### src/rtl/pa_chip_param.sv
// pa_chip_param: shared encodings for the load/store controller.
// Contents: FSM state encodings (3 bits), access size encodings,
// error-cause encoding, default watchdog limit, alignment helper.
package pa_chip_param;

  localparam int unsigned STATE_W            = 3;
  localparam int unsigned SIZE_W             = 2;
  localparam int unsigned DATA_W             = 32;
  localparam int unsigned WDT_W              = 10;
  localparam int unsigned DEF_TIMEOUT_CYCLES = 255;

  typedef enum logic [STATE_W-1:0] {
    ST_IDLE = 3'd0,
    ST_REQ  = 3'd1,
    ST_RESP = 3'd2,
    ST_DONE = 3'd3,
    ST_ERR  = 3'd4
  } lsu_state_e;

  typedef enum logic [SIZE_W-1:0] {
    SZ_WORD = 2'b00,
    SZ_BYTE = 2'b01,
    SZ_HALF = 2'b10
  } lsu_size_e;

  typedef enum logic {
    CAUSE_MISALIGN = 1'b0,
    CAUSE_BUS      = 1'b1
  } lsu_cause_e;

  // Size 11 has no legal meaning and is reported as misaligned.
  function automatic logic is_misaligned(input logic [SIZE_W-1:0] size,
                                         input logic [1:0]        addr_lo);
    logic mis;
    case (size)
      SZ_WORD: mis = (addr_lo != 2'b00);
      SZ_BYTE: mis = 1'b0;
      SZ_HALF: mis = addr_lo[0];
      default: mis = 1'b1;
    endcase
    return mis;
  endfunction

endpackage

### src/rtl/pa_core_lsu_wdt.sv
// pa_core_lsu_wdt: bus-request watchdog counter.
// Ports: clk_i, rst_i (sync, active-high), clear_i (zero the count),
// enable_i (count this cycle), limit_i (cycles allowed),
// expired_o (this enabled cycle is the limit-th one).
module pa_core_lsu_wdt
  import pa_chip_param::*;
(
  input  logic             clk_i,
  input  logic             rst_i,
  input  logic             clear_i,
  input  logic             enable_i,
  input  logic [WDT_W-1:0] limit_i,
  output logic             expired_o
);

  logic [WDT_W-1:0] count_q;

  // Count holds the number of enabled cycles already elapsed.
  always_ff @(posedge clk_i) begin
    if (rst_i) begin
      count_q <= '0;
    end else if (clear_i) begin
      count_q <= '0;
    end else if (enable_i && !expired_o) begin
      count_q <= count_q + WDT_W'(1);
    end
  end

  assign expired_o = enable_i && (count_q == (limit_i - WDT_W'(1)));

endmodule

### src/rtl/pa_core_lsu_ctrl.sv
// pa_core_lsu_ctrl: load/store sequencer between execute and the bus master.
// Accepts one request at a time, checks alignment, runs the req/ack
// handshake with wait states, and reports done/misalign/bus-error pulses.
// Ports:
//   clk_i, rst_i (sync, active-high)
//   lsu_vld_i/lsu_load_i/lsu_store_i/lsu_size_i/lsu_addr_i, flush_i : request side
//   lsu_stall_o, lsu_phase_o, lsu_done_o, lsu_rdata_o,
//   lsu_misalign_o, lsu_buserr_o                                  : pipeline side
//   bus_req_o, bus_we_o, bus_addr_o, bus_ack_i, bus_err_i, bus_rdata_i : bus side
// Build option: PA_LSU_TIMEOUT_EN compiles in the REQ watchdog.
module pa_core_lsu_ctrl
  import pa_chip_param::*;
#(
  parameter int unsigned ADDR_WIDTH     = 32,
  parameter int unsigned TIMEOUT_CYCLES = DEF_TIMEOUT_CYCLES
) (
  input  logic                  clk_i,
  input  logic                  rst_i,
  input  logic                  lsu_vld_i,
  input  logic                  lsu_load_i,
  input  logic                  lsu_store_i,
  input  logic [SIZE_W-1:0]     lsu_size_i,
  input  logic [ADDR_WIDTH-1:0] lsu_addr_i,
  input  logic                  flush_i,
  output logic                  lsu_stall_o,
  output logic                  lsu_phase_o,
  output logic                  lsu_done_o,
  output logic [DATA_W-1:0]     lsu_rdata_o,
  output logic                  lsu_misalign_o,
  output logic                  lsu_buserr_o,
  output logic                  bus_req_o,
  output logic                  bus_we_o,
  output logic [ADDR_WIDTH-1:0] bus_addr_o,
  input  logic                  bus_ack_i,
  input  logic                  bus_err_i,
  input  logic [DATA_W-1:0]     bus_rdata_i
);

  if (TIMEOUT_CYCLES < 1 || TIMEOUT_CYCLES > 1023) begin : g_bad_timeout
    $error("pa_core_lsu_ctrl: TIMEOUT_CYCLES must be in 1..1023");
  end

  lsu_state_e            state_q, state_d;
  lsu_cause_e            cause_q;
  logic                  kill_q;
  logic                  we_q;
  logic [ADDR_WIDTH-1:0] addr_q;
  logic [DATA_W-1:0]     rdata_q;

  logic accept_c;
  logic misalign_c;
  logic wdt_expired;

  // Exactly one of load/store, and never during a flush.
  assign accept_c   = (state_q == ST_IDLE) && lsu_vld_i &&
                      (lsu_load_i ^ lsu_store_i) && !flush_i;
  assign misalign_c = is_misaligned(lsu_size_i, lsu_addr_i[1:0]);

`ifdef PA_LSU_TIMEOUT_EN
  // Held clear outside REQ, so every REQ entry starts from zero.
  pa_core_lsu_wdt u_wdt (
    .clk_i     (clk_i),
    .rst_i     (rst_i),
    .clear_i   (state_q != ST_REQ),
    .enable_i  (state_q == ST_REQ),
    .limit_i   (WDT_W'(TIMEOUT_CYCLES)),
    .expired_o (wdt_expired)
  );
`else
  assign wdt_expired = 1'b0;
`endif

  // State register.
  always_ff @(posedge clk_i) begin
    if (rst_i) begin
      state_q <= ST_IDLE;
    end else begin
      state_q <= state_d;
    end
  end

  // Next-state logic; bus error wins over a simultaneous ack.
  always_comb begin
    state_d = state_q;
    case (state_q)
      ST_IDLE: begin
        if (accept_c) begin
          state_d = misalign_c ? ST_ERR : ST_REQ;
        end
      end
      ST_REQ: begin
        if (bus_err_i) begin
          state_d = ST_ERR;
        end else if (bus_ack_i) begin
          state_d = we_q ? ST_DONE : ST_RESP;
        end else if (wdt_expired) begin
          state_d = ST_ERR;
        end
      end
      ST_RESP, ST_DONE, ST_ERR: state_d = ST_IDLE;
      default:                  state_d = ST_IDLE;
    endcase
  end

  // Output decode; a killed access completes on the bus but stays silent.
  always_comb begin
    lsu_stall_o    = 1'b0;
    lsu_phase_o    = 1'b0;
    lsu_done_o     = 1'b0;
    lsu_misalign_o = 1'b0;
    lsu_buserr_o   = 1'b0;
    bus_req_o      = 1'b0;
    case (state_q)
      ST_IDLE: lsu_stall_o = accept_c;
      ST_REQ: begin
        lsu_stall_o = 1'b1;
        bus_req_o   = 1'b1;
      end
      ST_RESP: begin
        lsu_phase_o = 1'b1;
        lsu_done_o  = !kill_q;
      end
      ST_DONE: lsu_done_o = !kill_q;
      ST_ERR: begin
        lsu_done_o     = !kill_q;
        lsu_misalign_o = (cause_q == CAUSE_MISALIGN);
        lsu_buserr_o   = (cause_q == CAUSE_BUS) && !kill_q;
      end
      default: ;
    endcase
  end

  // Request latch, error cause, load data capture and flush kill flag.
  always_ff @(posedge clk_i) begin
    if (rst_i) begin
      addr_q  <= '0;
      we_q    <= 1'b0;
      cause_q <= CAUSE_MISALIGN;
      rdata_q <= '0;
      kill_q  <= 1'b0;
    end else begin
      if (accept_c) begin
        addr_q <= lsu_addr_i;
        we_q   <= lsu_store_i;
      end
      if (state_d == ST_ERR) begin
        cause_q <= (state_q == ST_IDLE) ? CAUSE_MISALIGN : CAUSE_BUS;
      end
      // A flush in the ack cycle itself also blocks the capture.
      if ((state_q == ST_REQ) && bus_ack_i && !bus_err_i && !we_q &&
          !kill_q && !flush_i) begin
        rdata_q <= bus_rdata_i;
      end
      if (state_d == ST_IDLE) begin
        kill_q <= 1'b0;
      end else if ((state_q == ST_REQ) && flush_i) begin
        kill_q <= 1'b1;
      end
    end
  end

  assign bus_addr_o  = addr_q;
  assign bus_we_o    = we_q;
  assign lsu_rdata_o = rdata_q;

endmodule

### config.mk
export PLATFORM = ihp-sg13g2
export DESIGN_NAME = pa_core_lsu_ctrl
export DESIGN_NICKNAME = d
export VERILOG_FILES = /design/src/rtl/pa_chip_param.sv /design/src/rtl/pa_core_lsu_wdt.sv /design/src/rtl/pa_core_lsu_ctrl.sv
export SDC_FILE = /design/constraint.sdc
export NUM_CORES = 1
export LEC_CHECK = 0
export BUFFER_PORTS_ARGS = -buffer_cell sg13g2_buf_4
export CAP_MARGIN = 15
export CORE_ASPECT_RATIO = 2
export CORE_MARGIN = 24
export CORE_UTILIZATION = 50
export CTS_BUF_LIST = sg13g2_buf_4
export CTS_CLUSTER_DIAMETER = 80
export DETAILED_ROUTE_END_ITERATION = 7
export PLACE_DENSITY_LB_ADDON = 0.25
export SYNTH_ARGS = -nofsm -noshare
export SYNTH_HDL_FRONTEND = slang
export SYNTH_HIERARCHICAL = 1
export SYNTH_SLANG_ARGS = --single-unit
### constraint.sdc
create_clock -name clk_i -period 1.65 [get_ports clk_i]
set_clock_uncertainty 0.2 [all_clocks]
set_input_delay 0.2475 -clock clk_i [delete_from_list [all_inputs] [get_ports clk_i]]
set_output_delay 0.2475 -clock clk_i [all_outputs]
set_load 0.02 [all_outputs]
==> results.py <==
metrics = {
    "drt": {
        "wl_metal3_um": 6672,
        "via_per_inst": 5.087,
        "wl_per_cell_um": 26.90,
        "routed_wl_um": 17270,
        "drt-initial-drc-count": 283,
        "wl_metal2_um": 10030,
        "vias": 3266,
        "drtAntennaViolNets": 0,
        "firstDrtPassIters": 4,
        "drc_errors": 0,
        "wl_metal4_um": 568,
    },
    "timing": {
        "drv_fanout": 1,
        "period_share_pct": 94.08,
        "fin_ws_ns": 0.09763,
        "fin_hold_ws_ns": 0.02575,
        "setup_violations": 0,
        "final.setup.tns_ns": 0,
        "rsz0062_at_grt": "no",
        "fmax_mhz": 644.2,
        "min_period_ns": 1.552,
        "slew_headroom_pct": 90.01,
        "hold_viol": 0,
        "drv_slew": 0,
        "worst_pin_slew_ns": 0.2505,
    },
    "setup_path": {
        "required_ns": 1.20,
        "path_class": "reg2out",
        "start_kind": "flip-flop",
        "end_kind": "primary output",
        "worstSetupStartpoint": "state_q[2]",
        "rr_startpoint": "state_q[1]",
        "crit_fanout": 6,
        "crit_arrival_ns": 1.10,
    },
    "cts": {
        "cts_tree": "done",
        "clk_latency_ns": 0.29,
        "cts_buffers": 17,
        "cts_buffer_depth": 2,
        "cts_sinks": 70,
        "cts.clk_slew.worst_paths_ns": 0.04,
        "clockRootBuffer": "buf_4",
        "post-cts-setup-buffers": 0,
        "cts_max_level": 4,
    },
    "layout": {
        "layout.nets": 708,
        "final_area_mm2": 0.009936,
        "seq_area_mm2": 0.003429,
        "syn_to_final_growth_pct": 66.65,
        "final_util_pct": 85.56,
        "fillers": 364,
        "fin_cells": 642,
        "num_antenna_cells": 0,
        "drive_gt1_share_pct": 27.41,
        "multiInputGateArea_mm2": 0.002281,
    },
    "synthesis": {
        "ys.flop_type": "dfrbpq_1",
        "ys_warn_count": 3,
        "synth_top_area_share_pct": 57.52,
        "postSynthCellCount": 327,
        "yosysSeqAreaShare_pct": 57.52,
        "synth_commonest_cells": "70 x dfrbpq_1, 68 x nand2_1, 64 x nor2b_1",
        "syn_area_mm2": 0.005962,
        "synth.avg_cell_area_um2": 18.23,
        "yosysMostFrequentCell": "dfrbpq_1",
        "synth_top_area_cell": "dfrbpq_1",
        "ys_ff_latch": 70,
        "synth_area_leaders": "dfrbpq_1 58%, nor2b_1 9.7%, mux2_1 9.4%",
        "synth.distinct_cells": 27,
    },
    "power_and_ir_drop": {
        "ir_drop_mv": 2.977,
        "powerDensity_mw_per_mm2": 358.2,
        "total_power_mw": 3.559,
        "leakagePower_nw": 208.2,
    },
    "global_route": {
        "grt_max_degree": 17,
        "grt_pass1_wl_um": 24370,
        "track_usage_pct": 9.051,
        "antenna_found_initial": 0,
        "grt-ovfl-total": 0,
        "grt_pass1_vias": 3246,
    },
    "floorplan": {
        "taps": 0,
        "die_w_um": 125.2,
        "die_area_mm2": 0.02535,
        "initial_core_util_pct": 51.34,
        "ios": 145,
        "core_mm2": 0.01161,
        "row_count": 40,
        "die_h_um": 202.4,
    },
    "placement": {
        "place_ws_ns": 0.1769,
        "placed_area_mm2": 0.008646,
        "place_inst": 555,
        "dp_hpwl_um": 12110,
        "io_buffers": 144,
        "place.gp.congestion": 0.5572,
    },
    "outcome": {
        "violations": "fanout limit",
        "status": "complete, but fails checks",
    },
    "hold_path": {
        "hp-start": "bus_rdata_i[6]",
        "min_path_type": "in2reg",
    },
    "flow_run": {
        "cap_violations": 0,
    },
}
-- worst max-delay path, cell delays in order (launching register included) --
cell	delay [ns]
dfrbpq_1	0.22
nor2_2	0.11
and4_2	0.26
nor2_1	0.08
inv_1	0.05
buf_4	0.10
-- power by group --
group          internal [mW]  switching (mW)
clock network          0.393           0.408
registers               2.33          0.0134
logic                  0.242           0.168
-- final cells by class --
type / instances / area share (%)
clock buffers: 17 / 2.484
clock inverters: 10 / 0.5478
inverters: 7 / 0.3835
multi-input cells: 227 / 22.95
flip-flops and latches: 70 / 34.51
tie cells: 70 / 5.113
repair buffers: 241 / 34.00
-- timing repair --
action                                  CTS  global route
hold endpoints to repair                 38            23
gates resized for setup                   0             3
endpoints found under the setup margin    0             1
hold buffers                             37            23
-- flip-flops by register name, summed over array words and instances, names as in the netlist --
register / flops
bus_addr_o: 32
lsu_rdata_o: 32
state_q: 3
bus_we_o: 1
cause_q: 1
kill_q: 1
-- logic make-up (layout without fill, tap and decap cells) --
group                     Yosys count  after routing  synth area share, %
buffers and inverters              29            275                4.261
DFF                                70             70                57.52
and+or+nand+nor                   153            153                21.55
xor gates and xnor gates            1              1               0.2435
other                               1             70               0.1217
muxes                              33             33                10.10
AOI/OAI and AO/OA                  40             40                6.208
-- placed cells by master, fill, tap and decap left out --
master,instances
nand2b_1,3
inv_1,17
mux2_1,31
buf_1,31
a221oi_1,1
dlygate4sd3_1,60
or2_1,1
nand2_1,68
buf_2,4
o21ai_1,1
buf_4,161
nand2_2,2
tiehi,70
nor2_1,4
nand3_1,1
nor4_2,1
nor2b_1,64
nor3_1,2
mux2_2,2
a22oi_1,1
buf_8,2
and4_2,1
xor2_1,1
a21oi_1,37
nand3b_1,1
nand4_1,1
dfrbpq_1,70
nor2_2,3
nor4_1,1
-- worst paths after layout --
path,slack (ns),endpoint,depth (start not counted)
setup / recovery,0.1,lsu_stall_o,5
hold / removal,0.03,lsu_rdata_o[6],3
hold reg to reg,0.10,bus_addr_o[21],2
setup reg to reg,0.24,lsu_rdata_o[1],6
-- routing by layer --
| metal | GRT usage (%) | part of all wire, % | vias up |
|---|---|---|---|
| Metal4 | 0 | 3.3 | 0 |
| Metal5 | 0 | 0 | - |
| Metal2 | 25.05 | 58 | 1491 |
| Metal1 | - | - | 1675 |
| Metal3 | 12.55 | 39 | 100 |
Power figures use the tool's default switching activity.
